Note: the PDK is modified. The flow below ran on IHP SG13G2 with a modified .lib file, in which the cells' delays, pin capacitances and power were randomly rescaled. The results are therefore not those of the original IHP SG13G2. The other PDK files (.lef, .gds, wire RC) are unchanged.

$ cat config.mk
export PLATFORM = ihp-sg13g2
export DESIGN_NAME = rv32_wb_regfile_flat
export DESIGN_NICKNAME = d
export VERILOG_FILES = /design/src/rtl/rv32_wb_regfile_if.sv /design/src/rtl/rv32_wb_regfile.sv /design/src/flat_wrapper.sv
export SDC_FILE = /design/constraint.sdc
export NUM_CORES = 2
export LEC_CHECK = 0
export BUFFER_PORTS_ARGS = -buffer_cell sg13g2_buf_2
export CAP_MARGIN = 20
export CORE_MARGIN = 35
export CORE_UTILIZATION = 39
export DETAILED_ROUTE_END_ITERATION = 8
export GPL_TIMING_DRIVEN = 0
export LIB_FILES = /design/modified/sg13g2_stdcell_typ_1p20V_25C.lib
export PLACE_DENSITY_LB_ADDON = 0.25
export SYNTH_ARGS = -nofsm -noshare
export SYNTH_HDL_FRONTEND = slang
export SYNTH_SLANG_ARGS = --single-unit
$ cat constraint.sdc
create_clock -name clk -period 2.2 [get_ports clk]
set_input_delay 0.11 -clock clk [delete_from_list [all_inputs] [get_ports clk]]
set_output_delay 0.11 -clock clk [all_outputs]
set_load 0.02 [all_outputs]
$ cat src/rtl/rv32_wb_regfile_if.sv
// Bus between the EX stage / debug port and the writeback + register file block.
// The slave side is the register file; the master side is the pipeline and debug logic.
interface rv32_wb_regfile_if #(
  parameter int XLEN = 32
);
  logic            ex_valid;
  logic [4:0]      ex_rd;
  logic [XLEN-1:0] ex_result;
  logic            stall;
  logic            flush;
  logic [4:0]      rs1_addr;
  logic [4:0]      rs2_addr;
  logic [XLEN-1:0] reg_s1;
  logic [XLEN-1:0] reg_s2;
  logic            wb_valid;
  logic [4:0]      wb_rd;
  logic [4:0]      dbg_addr;
  logic [XLEN-1:0] dbg_data;
  logic [31:0]     retired_count;

  modport master (
    output ex_valid, ex_rd, ex_result, stall, flush, rs1_addr, rs2_addr, dbg_addr,
    input  reg_s1, reg_s2, wb_valid, wb_rd, dbg_data, retired_count
  );

  modport slave (
    input  ex_valid, ex_rd, ex_result, stall, flush, rs1_addr, rs2_addr, dbg_addr,
    output reg_s1, reg_s2, wb_valid, wb_rd, dbg_data, retired_count
  );
endinterface

$ cat src/rtl/rv32_wb_regfile.sv
// RV32 writeback register plus 32x32 architectural register file with
// WB-to-operand forwarding and a retired-result counter.
module rv32_wb_regfile #(
  parameter int XLEN = 32
) (
  input  logic               clk,
  input  logic               rst_n,
  rv32_wb_regfile_if.slave   bus
);

  logic [XLEN-1:0] regs_q [0:31];
  logic            wb_valid_q, wb_valid_d;
  logic [4:0]      wb_rd_q, wb_rd_d;
  logic [XLEN-1:0] wb_data_q, wb_data_d;
  logic [31:0]     retired_count_q, retired_count_d;
  logic            capture;
  logic            commit;

  // Stall outranks flush: a stalled stage ignores everything on the EX side.
  assign capture = bus.ex_valid && !bus.stall && !bus.flush;
  assign commit  = wb_valid_q && !bus.stall;

  always_comb begin
    wb_valid_d      = wb_valid_q;
    wb_rd_d         = wb_rd_q;
    wb_data_d       = wb_data_q;
    retired_count_d = retired_count_q;
    if (!bus.stall) begin
      wb_valid_d = capture;
      if (capture) begin
        wb_rd_d   = bus.ex_rd;
        wb_data_d = bus.ex_result;
      end
    end
    if (commit) begin
      retired_count_d = retired_count_q + 32'd1;
    end
  end

  always_ff @(posedge clk or negedge rst_n) begin
    if (!rst_n) begin
      wb_valid_q      <= 1'b0;
      wb_rd_q         <= 5'd0;
      wb_data_q       <= '0;
      retired_count_q <= 32'd0;
    end else begin
      wb_valid_q      <= wb_valid_d;
      wb_rd_q         <= wb_rd_d;
      wb_data_q       <= wb_data_d;
      retired_count_q <= retired_count_d;
    end
  end

  // Entry 0 is never written, so x0 stays zero without a special read case in the array.
  always_ff @(posedge clk or negedge rst_n) begin
    if (!rst_n) begin
      for (int i = 0; i < 32; i++) begin
        regs_q[i] <= '0;
      end
    end else if (commit && (wb_rd_q != 5'd0)) begin
      regs_q[wb_rd_q] <= wb_data_q;
    end
  end

  // No forwarding from ex_result: that path would loop back through the ALU.
  always_comb begin
    bus.reg_s1 = regs_q[bus.rs1_addr];
    if (bus.rs1_addr == 5'd0) begin
      bus.reg_s1 = '0;
    end else if (wb_valid_q && (bus.rs1_addr == wb_rd_q)) begin
      bus.reg_s1 = wb_data_q;
    end
  end

  always_comb begin
    bus.reg_s2 = regs_q[bus.rs2_addr];
    if (bus.rs2_addr == 5'd0) begin
      bus.reg_s2 = '0;
    end else if (wb_valid_q && (bus.rs2_addr == wb_rd_q)) begin
      bus.reg_s2 = wb_data_q;
    end
  end

  assign bus.dbg_data      = regs_q[bus.dbg_addr];
  assign bus.wb_valid      = wb_valid_q;
  assign bus.wb_rd         = wb_rd_q;
  assign bus.retired_count = retired_count_q;

endmodule
$ cat src/flat_wrapper.sv
// flat-port wrapper written by rule: the top's interface ports become plain ports
module rv32_wb_regfile_flat 
#(
  parameter int XLEN = 32
)
  (clk, rst_n, bus_ex_valid, bus_ex_rd, bus_ex_result, bus_stall, bus_flush, bus_rs1_addr, bus_rs2_addr, bus_dbg_addr, bus_reg_s1, bus_reg_s2, bus_wb_valid, bus_wb_rd, bus_dbg_data, bus_retired_count);
  rv32_wb_regfile_if #(.XLEN(XLEN)) bus_i ();
  input  logic clk;
  input  logic rst_n;
  input wire logic [$bits(bus_i.ex_valid)-1:0] bus_ex_valid;
  input wire logic [$bits(bus_i.ex_rd)-1:0] bus_ex_rd;
  input wire logic [$bits(bus_i.ex_result)-1:0] bus_ex_result;
  input wire logic [$bits(bus_i.stall)-1:0] bus_stall;
  input wire logic [$bits(bus_i.flush)-1:0] bus_flush;
  input wire logic [$bits(bus_i.rs1_addr)-1:0] bus_rs1_addr;
  input wire logic [$bits(bus_i.rs2_addr)-1:0] bus_rs2_addr;
  input wire logic [$bits(bus_i.dbg_addr)-1:0] bus_dbg_addr;
  output wire logic [$bits(bus_i.reg_s1)-1:0] bus_reg_s1;
  output wire logic [$bits(bus_i.reg_s2)-1:0] bus_reg_s2;
  output wire logic [$bits(bus_i.wb_valid)-1:0] bus_wb_valid;
  output wire logic [$bits(bus_i.wb_rd)-1:0] bus_wb_rd;
  output wire logic [$bits(bus_i.dbg_data)-1:0] bus_dbg_data;
  output wire logic [$bits(bus_i.retired_count)-1:0] bus_retired_count;
  assign bus_i.ex_valid = bus_ex_valid;
  assign bus_i.ex_rd = bus_ex_rd;
  assign bus_i.ex_result = bus_ex_result;
  assign bus_i.stall = bus_stall;
  assign bus_i.flush = bus_flush;
  assign bus_i.rs1_addr = bus_rs1_addr;
  assign bus_i.rs2_addr = bus_rs2_addr;
  assign bus_i.dbg_addr = bus_dbg_addr;
  assign bus_reg_s1 = bus_i.reg_s1;
  assign bus_reg_s2 = bus_i.reg_s2;
  assign bus_wb_valid = bus_i.wb_valid;
  assign bus_wb_rd = bus_i.wb_rd;
  assign bus_dbg_data = bus_i.dbg_data;
  assign bus_retired_count = bus_i.retired_count;
  rv32_wb_regfile #(.XLEN(XLEN)) u_core (.clk(clk), .rst_n(rst_n), .bus(bus_i));
endmodule
$ cat ihp-sg13g2_excerpts/config.mk
# From ihp-sg13g2/config.mk (excerpt)
# The design's config.mk overrides what is set with ?=.
export DONT_USE_CELLS += \
sg13g2_lgcp_1 \
sg13g2_sighold \
sg13g2_slgcp_1 \
sg13g2_dfrbp_2
export IO_PLACER_V ?= Metal2
export IO_PLACER_H ?= Metal3
export MIN_ROUTING_LAYER    ?= Metal2
export MAX_ROUTING_LAYER    ?= Metal5
$ cat ihp-sg13g2_excerpts/tech.lef
# From ihp-sg13g2/lef/sg13g2_tech.lef (excerpt)
LAYER Metal2
  TYPE ROUTING ;
  DIRECTION VERTICAL ;
  PITCH 0.48 ;
  WIDTH 0.20 ;
END Metal2
LAYER Metal3
  TYPE ROUTING ;
  DIRECTION HORIZONTAL ;
  PITCH 0.42 ;
  WIDTH 0.20 ;
END Metal3
LAYER Metal4
  TYPE ROUTING ;
  DIRECTION VERTICAL ;
  PITCH 0.48 ;
  WIDTH 0.20 ;
END Metal4
LAYER Metal5
  TYPE ROUTING ;
  DIRECTION HORIZONTAL ;
  PITCH 0.42 ;
  WIDTH 0.20 ;
END Metal5
# From ihp-sg13g2/lef/sg13g2_stdcell.lef (excerpt)
SITE CoreSite
  CLASS CORE ;
  SIZE 0.48 BY 3.78 ;
END CoreSite
$ cat ihp-sg13g2_excerpts/setRC.tcl
# From ihp-sg13g2/setRC.tcl (excerpt)
# kohm/um and pF/um, for estimates until the routed wires are extracted.
set_layer_rc -layer Metal2 -resistance 2.53519E-03 -capacitance 1.69121E-04
set_layer_rc -layer Metal3 -resistance 1.54329E-03 -capacitance 1.82832E-04
set_layer_rc -layer Metal4 -resistance 6.31424E-04 -capacitance 1.66454E-04
set_layer_rc -layer Metal5 -resistance 6.84051E-04 -capacitance 8.57431E-05
set_wire_rc -signal -resistance 2.07259E-03 -capacitance 1.73072E-04
set_wire_rc -clock -resistance 2.48603E-03 -capacitance 1.44812E-04
$ cat ihp-sg13g2_excerpts/modified/cells.lib
/* modified .lib (not the original values) */
/* Excerpt of the modified library that the flow read. Cells: for some kinds of gate, the type with
   the most instances after synthesis. It also covers part of the worst setup path after layout.
   Delay tables are given for some arcs of that path, cut to the rows and columns near its slews and
   loads. Of an arc's conditions, only those that set its delay on the path are kept. Further tables
   are examples, with their first few index points only. Other cells, attributes and tables are
   omitted. */
/* /design/modified/sg13g2_stdcell_typ_1p20V_25C.lib (modified) */
library (sg13g2_stdcell_typ_1p20V_25C) {
  delay_model : table_lookup;
  capacitive_load_unit (1,pf);
  leakage_power_unit : "1pW";
  time_unit : "1ns";
  voltage_unit : "1V";
  nom_voltage : 1.2;
  power_lut_template (POWER_7x7ds1) {
    variable_1 : input_transition_time;
    variable_2 : total_output_net_capacitance;
  }
  lu_table_template (TIMING_DELAY_7x7ds1) {
    variable_1 : input_net_transition;
    variable_2 : total_output_net_capacitance;
  }
  power_lut_template (passive_POWER_7x1ds1) {
    variable_1 : input_transition_time;
  }
  cell (sg13g2_a221oi_1) {
    area : 14.5152;
    pin (Y) {
      direction : "output";
      function : "!((A1*A2)+(B1*B2)+C1)";
      max_capacitance : 0.3;
      timing () {
        related_pin : "B1";
        timing_sense : negative_unate;
        timing_type : combinational;
        when : "(A1 * !A2 * B2 * !C1)";
        cell_rise (TIMING_DELAY_7x7ds1) {
          index_1 ("0.0186, 0.0966");
          index_2 ("0.001, 0.0234, 0.039");
          values ( \
            "0.0744398, 0.231061, 0.338354", \
            "0.0952419, 0.254241, 0.362" \
          );
        }
      }
    }
    pin (A1) {
      direction : "input";
      capacitance : 0.00207658;
    }
    pin (A2) {
      direction : "input";
      capacitance : 0.00210173;
    }
    pin (B1) {
      direction : "input";
      capacitance : 0.00204717;
    }
    pin (B2) {
      direction : "input";
      capacitance : 0.00211441;
    }
    pin (C1) {
      direction : "input";
      capacitance : 0.00199913;
    }
  }
  cell (sg13g2_a22oi_1) {
    area : 10.8486;
    cell_leakage_power : 174.97;
    pin (Y) {
      direction : "output";
      function : "!((A1*A2)+(B1*B2))";
      max_capacitance : 0.3;
    }
    pin (A1) {
      direction : "input";
      capacitance : 0.00217253;
    }
    pin (A2) {
      direction : "input";
      capacitance : 0.00216698;
    }
    pin (B1) {
      direction : "input";
      capacitance : 0.00212651;
    }
    pin (B2) {
      direction : "input";
      capacitance : 0.00211077;
    }
  }
  cell (sg13g2_and2_1) {
    area : 9.072;
    cell_leakage_power : 166.508;
    pin (X) {
      direction : "output";
      function : "(A*B)";
      max_capacitance : 0.3;
      timing () {
        related_pin : "A";
        timing_sense : positive_unate;
        timing_type : combinational;
        cell_rise (TIMING_DELAY_7x7ds1) {
          index_1 ("0.0186, 0.0966, 0.174");
          index_2 ("0.001, 0.0234");
          values ( \
            "0.078894, 0.160748", \
            "0.1172, 0.200212", \
            "0.142337, 0.226332" \
          );
        }
      }
    }
    pin (A) {
      direction : "input";
      capacitance : 0.00190692;
    }
    pin (B) {
      direction : "input";
      capacitance : 0.00190209;
    }
  }
  cell (sg13g2_buf_1) {
    area : 7.2576;
    cell_leakage_power : 97.079;
    pin (X) {
      direction : "output";
      function : "A";
      max_capacitance : 0.3;
      timing () {
        related_pin : "A";
        timing_sense : positive_unate;
        timing_type : combinational;
        cell_rise (TIMING_DELAY_7x7ds1) {
          index_1 ("0.0186, 0.0966, 0.174, 0.3294, 0.6408");
          index_2 ("0.001, 0.0234, 0.039, 0.0648, 0.108, 0.18, 0.3");
          values ( \
            "0.0402577, 0.0934052, 0.128702, 0.186963, 0.284285, 0.446487, 0.716582", \
            "0.0672092, 0.120875, 0.156229, 0.214399, 0.311869, 0.473993, 0.74435", \
            "0.0840683, 0.138331, 0.173618, 0.231886, 0.329226, 0.491595, 0.761617", \
            "0.107655, 0.16419, 0.199411, 0.257416, 0.354641, 0.516853, 0.787125", \
            "0.139365, 0.201696, 0.236615, 0.294546, 0.391411, 0.553518, 0.823454" \
          );
        }
      }
      internal_power () {
        related_pin : "A";
        rise_power (POWER_7x7ds1) {
          index_1 ("0.0186, 0.0966");
          index_2 ("0.001, 0.0234, 0.039");
          values ( \
            "0.00674302, 0.00722682, 0.00721439", \
            "0.0064228, 0.00681935, 0.00690997" \
          );
        }
      }
    }
    pin (A) {
      direction : "input";
      capacitance : 0.00160701;
    }
  }
  cell (sg13g2_dfrbpq_1) {
    area : 48.9888;
    cell_leakage_power : 684.091;
    pin (Q) {
      direction : "output";
      function : "IQ";
      max_capacitance : 0.3;
      timing () {
        related_pin : "CLK";
        timing_sense : non_unate;
        timing_type : rising_edge;
        cell_rise (TIMING_DELAY_7x7ds1) {
          index_1 ("0.0186, 0.0966, 0.174");
          index_2 ("0.001, 0.0234");
          values ( \
            "0.157875, 0.223772", \
            "0.195822, 0.262299", \
            "0.221748, 0.288102" \
          );
        }
      }
    }
    pin (CLK) {
      direction : "input";
      capacitance : 0.00207726;
      internal_power () {
        rise_power (passive_POWER_7x1ds1) {
          index_1 ("0.0186, 0.0966");
          values ( \
            "0.0101631, 0.00980766" \
          );
        }
      }
    }
    pin (D) {
      direction : "input";
      capacitance : 0.00106471;
    }
    pin (RESET_B) {
      direction : "input";
      capacitance : 0.00381499;
    }
    ff (IQ,IQN) {
      clear : "RESET_B'";
      clocked_on : "CLK";
      next_state : "D";
    }
  }
  cell (sg13g2_inv_1) {
    area : 5.4432;
    cell_leakage_power : 87.5744;
    pin (Y) {
      direction : "output";
      function : "!(A)";
      max_capacitance : 0.3;
      timing () {
        related_pin : "A";
        timing_sense : negative_unate;
        timing_type : combinational;
        cell_rise (TIMING_DELAY_7x7ds1) {
          index_1 ("0.0186, 0.0966, 0.174");
          index_2 ("0.001, 0.0234, 0.039");
          values ( \
            "0.0125445, 0.0517871, 0.0781636", \
            "0.0242984, 0.0777012, 0.105129", \
            "0.0301702, 0.0982283, 0.128855" \
          );
        }
      }
    }
    pin (A) {
      direction : "input";
      capacitance : 0.00246601;
    }
  }
  cell (sg13g2_mux2_1) {
    area : 18.144;
    cell_leakage_power : 179.827;
    pin (X) {
      direction : "output";
      function : "(!S*A0)+(S*A1)";
      max_capacitance : 0.3;
      timing () {
        related_pin : "S";
        timing_sense : negative_unate;
        timing_type : combinational;
        when : "(A0 * !A1)";
        cell_fall (TIMING_DELAY_7x7ds1) {
          index_1 ("0.3294, 0.6408, 1.263, 2.5074");
          index_2 ("0.001, 0.0234");
          values ( \
            "0.165599, 0.214425", \
            "0.198629, 0.247472", \
            "0.244376, 0.293751", \
            "0.305572, 0.356173" \
          );
        }
      }
      internal_power () {
        related_pin : "S";
        rise_power (POWER_7x7ds1) {
          index_1 ("0.0186, 0.0966");
          index_2 ("0.001, 0.0234, 0.039");
          values ( \
            "0.0104383, 0.010876, 0.0109076", \
            "0.0103332, 0.0107487, 0.0108159" \
          );
        }
      }
    }
    pin (A0) {
      direction : "input";
      capacitance : 0.00264152;
    }
    pin (A1) {
      direction : "input";
      capacitance : 0.00274038;
    }
    pin (S) {
      direction : "input";
      capacitance : 0.00479779;
    }
  }
  cell (sg13g2_nand2_1) {
    area : 7.2576;
    cell_leakage_power : 90.9951;
    pin (Y) {
      direction : "output";
      function : "!(A*B)";
      max_capacitance : 0.3;
      timing () {
        related_pin : "A";
        timing_sense : negative_unate;
        timing_type : combinational;
        cell_rise (TIMING_DELAY_7x7ds1) {
          index_1 ("0.0186, 0.0966");
          index_2 ("0.001, 0.0234, 0.039");
          values ( \
            "0.0224908, 0.0859917, 0.128795", \
            "0.0432685, 0.128218, 0.172548" \
          );
        }
      }
    }
    pin (A) {
      direction : "input";
      capacitance : 0.00268391;
    }
    pin (B) {
      direction : "input";
      capacitance : 0.00276965;
    }
  }
  cell (sg13g2_nor2_1) {
    area : 7.2576;
    cell_leakage_power : 75.4604;
    pin (Y) {
      direction : "output";
      function : "!(A+B)";
      max_capacitance : 0.3;
    }
    pin (A) {
      direction : "input";
      capacitance : 0.00255417;
    }
    pin (B) {
      direction : "input";
      capacitance : 0.00245201;
    }
  }
  cell (sg13g2_nor4_1) {
    area : 10.8864;
    pin (Y) {
      direction : "output";
      function : "!(A+B+C+D)";
      max_capacitance : 0.3;
      timing () {
        related_pin : "B";
        timing_sense : negative_unate;
        timing_type : combinational;
        cell_fall (TIMING_DELAY_7x7ds1) {
          index_1 ("0.174, 0.3294");
          index_2 ("0.001, 0.0234");
          values ( \
            "0.0642705, 0.130825", \
            "0.0851627, 0.174887" \
          );
        }
      }
    }
    pin (A) {
      direction : "input";
      capacitance : 0.00250887;
    }
    pin (B) {
      direction : "input";
      capacitance : 0.00252252;
    }
    pin (C) {
      direction : "input";
      capacitance : 0.00249676;
    }
    pin (D) {
      direction : "input";
      capacitance : 0.00237938;
    }
  }
  cell (sg13g2_o21ai_1) {
    area : 9.072;
    cell_leakage_power : 124.107;
    pin (Y) {
      direction : "output";
      function : "!((A1+A2)*B1)";
      max_capacitance : 0.3;
      timing () {
        related_pin : "A1";
        timing_sense : negative_unate;
        timing_type : combinational;
        cell_rise (TIMING_DELAY_7x7ds1) {
          index_1 ("0.0186, 0.0966, 0.174");
          index_2 ("0.001, 0.0234");
          values ( \
            "0.0634994, 0.212446", \
            "0.0905809, 0.24323", \
            "0.10819, 0.269577" \
          );
        }
      }
    }
    pin (A1) {
      direction : "input";
      capacitance : 0.00330412;
    }
    pin (A2) {
      direction : "input";
      capacitance : 0.00327379;
    }
    pin (B1) {
      direction : "input";
      capacitance : 0.00314544;
    }
  }
  cell (sg13g2_or2_1) {
    area : 9.072;
    cell_leakage_power : 118.342;
    pin (X) {
      direction : "output";
      function : "(A+B)";
      max_capacitance : 0.3;
      timing () {
        related_pin : "A";
        timing_sense : positive_unate;
        timing_type : combinational;
        cell_rise (TIMING_DELAY_7x7ds1) {
          index_1 ("0.0186, 0.0966");
          index_2 ("0.001, 0.0234");
          values ( \
            "0.0586214, 0.127235", \
            "0.0972716, 0.166429" \
          );
        }
      }
    }
    pin (A) {
      direction : "input";
      capacitance : 0.00237;
    }
    pin (B) {
      direction : "input";
      capacitance : 0.00220524;
    }
  }
  cell (sg13g2_xnor2_1) {
    area : 14.5152;
    cell_leakage_power : 183.081;
    pin (Y) {
      direction : "output";
      function : "!(A^B)";
      max_capacitance : 0.3;
      timing () {
        related_pin : "A";
        timing_sense : non_unate;
        timing_type : combinational;
        cell_rise (TIMING_DELAY_7x7ds1) {
          index_1 ("0.0186, 0.0966, 0.174");
          index_2 ("0.001, 0.0234, 0.039");
          values ( \
            "0.0609236, 0.208785, 0.309509", \
            "0.0917703, 0.244813, 0.345944", \
            "0.110933, 0.275931, 0.377936" \
          );
        }
      }
    }
    pin (A) {
      direction : "input";
      capacitance : 0.00505961;
    }
    pin (B) {
      direction : "input";
      capacitance : 0.00457948;
    }
  }
}
(results with the modified .lib)
# Cells and area after synthesis, for the excerpt's cell types
# lib_cell count total_area_um2
set synth_cells_by_type {}
lappend synth_cells_by_type {buf_1 1425 10342.1}
lappend synth_cells_by_type {mux2_1 1246 22607.4}
lappend synth_cells_by_type {dfrbpq_1 1062 52026.1}
lappend synth_cells_by_type {nor2_1 172 1248.3}
lappend synth_cells_by_type {o21ai_1 136 1233.8}
lappend synth_cells_by_type {a22oi_1 99 1074.0}
lappend synth_cells_by_type {nand2_1 98 711.2}
lappend synth_cells_by_type {a221oi_1 96 1393.5}
lappend synth_cells_by_type {nor4_1 47 511.7}
lappend synth_cells_by_type {inv_1 40 217.7}
lappend synth_cells_by_type {and2_1 32 290.3}
lappend synth_cells_by_type {xnor2_1 26 377.4}
lappend synth_cells_by_type {or2_1 14 127.0}
lappend synth_cells_by_type {{types not in the excerpt (18)} 1358 32739.0}
lappend synth_cells_by_type {total 5851 124899.6}

# Worst setup path after layout, arc by arc
# With extracted wires. A load is pins plus wire; the timer also models wire resistance, so a delay can differ from the table's value at that load.
dict set report layout_launch {
  kind {input to output}
  port_arrival_ns 0.1100
}
# lib_cell arc edge_in_out input_wire_delay_ns in_slew_ns fanout load_pF arc_delay_ns out_arrival_ns
set layout_path_arcs {}
lappend layout_path_arcs {buf_1 {A -> X} {rise -> rise} 0.0016 0.0032 4 0.0231 0.0869 0.1985}
lappend layout_path_arcs {buf_1 {A -> X} {rise -> rise} 0.0004 0.0814 8 0.1655 0.4304 0.6293}
lappend layout_path_arcs {buf_1 {A -> X} {rise -> rise} 0.0059 0.5453 2 0.0706 0.2940 0.9292}
lappend layout_path_arcs {buf_1 {A -> X} {rise -> rise} 0.0004 0.2360 8 0.2077 0.5568 1.4864}
lappend layout_path_arcs {mux2_1 {S -> X} {rise -> fall} 0.0040 0.6796 1 0.0038 0.2076 1.6981}
lappend layout_path_arcs {a221oi_1 {B1 -> Y} {fall -> rise} 0.0000 0.0328 1 0.0213 0.2205 1.9186}
lappend layout_path_arcs {nor4_1 {B -> Y} {rise -> fall} 0.0005 0.2530 1 0.0096 0.1050 2.0241}
lappend layout_path_arcs {a21o_1 {B1 -> X} {fall -> fall} 0.0002 0.0790 1 0.0139 0.1189 2.1432}
lappend layout_path_arcs {buf_2 {A -> X} {fall -> fall} 0.0003 0.0477 1 0.0268 0.0883 2.2318}
dict set report layout_capture {
  arrival_time_ns 2.2324
  required_ns 2.0900
  path_slack_ns -0.1424
}

(results with the modified .lib)
==> results.txt <==
Status = finished, violations left
Failing checks = fanout limit, setup timing
DIE WIDTH = 636 um
Critical Path RT = 2090 ps
Syn nets = 5908
Count of cell types in the netlist = 31
Synth cell count leaders = buf_1 (1425), mux2_1 (1246), dfrbpq_1 (1062), mux4_1 (681), buf_2 (199)
Kind of critical path = input pin to output port
Gr usage total = 0.184
Crit path top cell by count = buf_1
Worst-case clock buffer depth = 4
CTS Buf Count = 182
Starting Density = 0.395
Worst setup EP type = output port
Metal2 usage = 0.340
Core box area = 316000 um^2
Pin count of the biggest net entering global routing = 17
Clock Skew = 17.9 ps
Avg Vias per Cell = 9.10
CP arrival = 2230 ps
Gate count of the mapped netlist = 5851
Post-route clock period utilization = 1.06
# nets final = 6982
Metal4 GRT Util = 0.0714
Drt initial violations = 10.4k
Crit path cell chain = buf_1 -> buf_1 -> buf_1 -> buf_1 -> mux2_1 -> a221oi_1 -> nor4_1 -> a21o_1 -> buf_2
Num tapcells = 0
Seq cells post-synth = 1062
Critical path peak fanout = 8
Skew-Pair Late Insertion Delay = 330 ps
Final Hold Viols = 0
Clock Pin Slew Worst Setup and Hold Paths = 20 ps
Top FF cell, synth = dfrbpq_1
Site Rows = 148
Post-synthesis sequential area ratio = 0.417
Dominant cells by area after synthesis = dfrbpq_1 (42%), mux4_1 (21%), mux2_1 (18%)
Fmax = 0.427 GHz
Worst path bufs/invs = 5
Mapped Area = 125000 um^2
CTS root buf = buf_16
Wire per inst = 86.9 um
Synth-to-Final Area Change = 14.0%
Io pins = 191
Global-route wire length before repair = 741000 um
Worst hold-check path type = input pin to flop
Max-fanout violation count = 3
CP top delay family = buffers and inverters
CTS tree = built
Synthesis Warnings = 1
Clock sink count = 1062
Max_cap viols = 0
Setup violators final = 51
Relative slew slack = 0.670
Routed WL = 602000 um
LEAKAGE = 9810 nW
Port bufs = 175
Yosys top cell by area = dfrbpq_1
Metal3 Use GR = 0.292
Placer Congestion = 0.653
Gr busiest metal = Metal2
Worst path max stage delay = 560 ps
Total grt overflow = 0
DR pass1 iterations = 6
Count of pins over their slew limit = 0
Vias in the first global route = 56.9k
Tmin final = 2340 ps
Hpwl dp = 477000 um
Via Count = 63.1k
Area post-placement = 131000 um^2
Share of layout cells above drive strength 1 = 0.123
PD cells = 452 nW/um^2
Most frequent cell after synthesis = buf_1
Yosys top cell area share = 0.417
Maximum vdd ir drop = 0.00989 V
Setup TNS = -2520 ps
Slowest-stage cell, CP = buf_1
Die H = 636 um
Avg Inst Size Synth = 21.3 um^2
Fin area = 142000 um^2
Post-route setup slack = -142 ps
Htree depth = 5
Worst Max-Slew Pin Slew = 827 ps
Startpoint Class = input pin
Post-DRT Antenna Nets = 0
DRC viols = 0
Die ar. = 404000 um^2
Antenna violations before repair = 16
==> path summary, 6_finish.rpt <==
check	startpoint	to	slack, ps	cells past startpoint
min in group asynchronous	rst_n	u_core.regs_q[752]	490	3
worst max register to register	u_core.bus.wb_valid	u_core.regs_q[730]	80	12
worst min-delay path	bus_flush	u_core.bus.wb_rd[4]	200	6
worst max-delay path	bus_dbg_addr[0]	bus_dbg_data[21]	-140	9
max in group asynchronous	rst_n	u_core.regs_q[635]	520	8
worst min register to register	u_core.bus.retired_count[31]	u_core.bus.retired_count[31]	280	1
==> repair_timing <==
action,CTS,global route
setup endpoints to repair,98,81
setup buffers,15,3
hold buffers,38,0
endpoints found under the hold margin,38,0
pin swaps,21,10
resized for setup,377,71
==> final cells by class <==
class / instances / area [um^2]
buffer: 1637 / 12800
timing repair buffer: 891 / 8410
multi-input combinational: 3111 / 60400
clock buffer: 187 / 8480
clock inverter: 2 / 10.9
fill: 17800 / 174000
antenna: 6 / 32.7
inverter: 40 / 221
sequential: 1062 / 52000
==> flip-flops by register name, summed over array words and instances, names as in the netlist <==
| name | count |
|---|---|
| u_core.wb_data_q | 32 |
| u_core.bus.wb_rd | 5 |
| u_core.bus.retired_count | 32 |
| u_core.bus.wb_valid | 1 |
| u_core.regs_q | 992 |
==> power breakdown <==
| group | switching [mW] | internal (mW) |
|---|---|---|
| combinational | 8.04 | 7.61 |
| clock | 5.67 | 14.6 |
| sequential | 0.327 | 28.2 |
==> routing by layer <==
layer	wire length [um]	up-vias	part of all wire
Metal2	204000	29900	0.34
Metal5	45400	-	0.075
Metal4	101000	1956	0.17
Metal3	252000	6876	0.42
Metal1	-	24400	-
==> metrics by stage <==
stage	cells	hold WS (ps)	worst slack (ps)	power [mW]	util
2_1_floorplan	5851	201	729	38.2	-
3_3_place_gp	6026	260	-7720	43.4	0.400
3_5_place_dp	6687	262	-1920	43.4	0.415
4_1_cts	6928	93.6	-29.6	63.4	0.449
5_1_grt	6934	96.7	-3.03	65.3	0.450
6_report	6936	204	-142	64.4	0.450
==> placed cells by master (no fill, tap or decap), types with 16 or more instances in the layout <==
cell type / n
xor2_1: 16
buf_1: 1858
nor2b_1: 81
buf_16: 188
inv_1: 40
buf_8: 58
dlygate4sd3_1: 38
and2_1: 32
a21oi_1: 68
nor3_1: 53
mux2_1: 1246
dfrbpq_1: 1061
nor4_1: 38
buf_4: 97
a21o_1: 58
mux4_1: 681
nor2_1: 163
buf_2: 476
and3_1: 20
o21ai_1: 136
nand2_1: 91
xnor2_1: 26
nand3_1: 52
nand2b_1: 69
a221oi_1: 96
a22oi_1: 99
nand4_1: 20
==> cells by family after synthesis <==
logic type	synth area share
mux	0.389
buf+inv	0.101
flops	0.417
simple gates	0.0482
compound gates	0.0405
xor+xnor	0.00488
==> tightest hold or removal path: stages <==
cell     delay (ps)
buf_2            40
nor3_1           20
buf_1           120
buf_1           100
nand2_1          40
o21ai_1          40
Note: power is estimated with default switching activity, not from simulation.
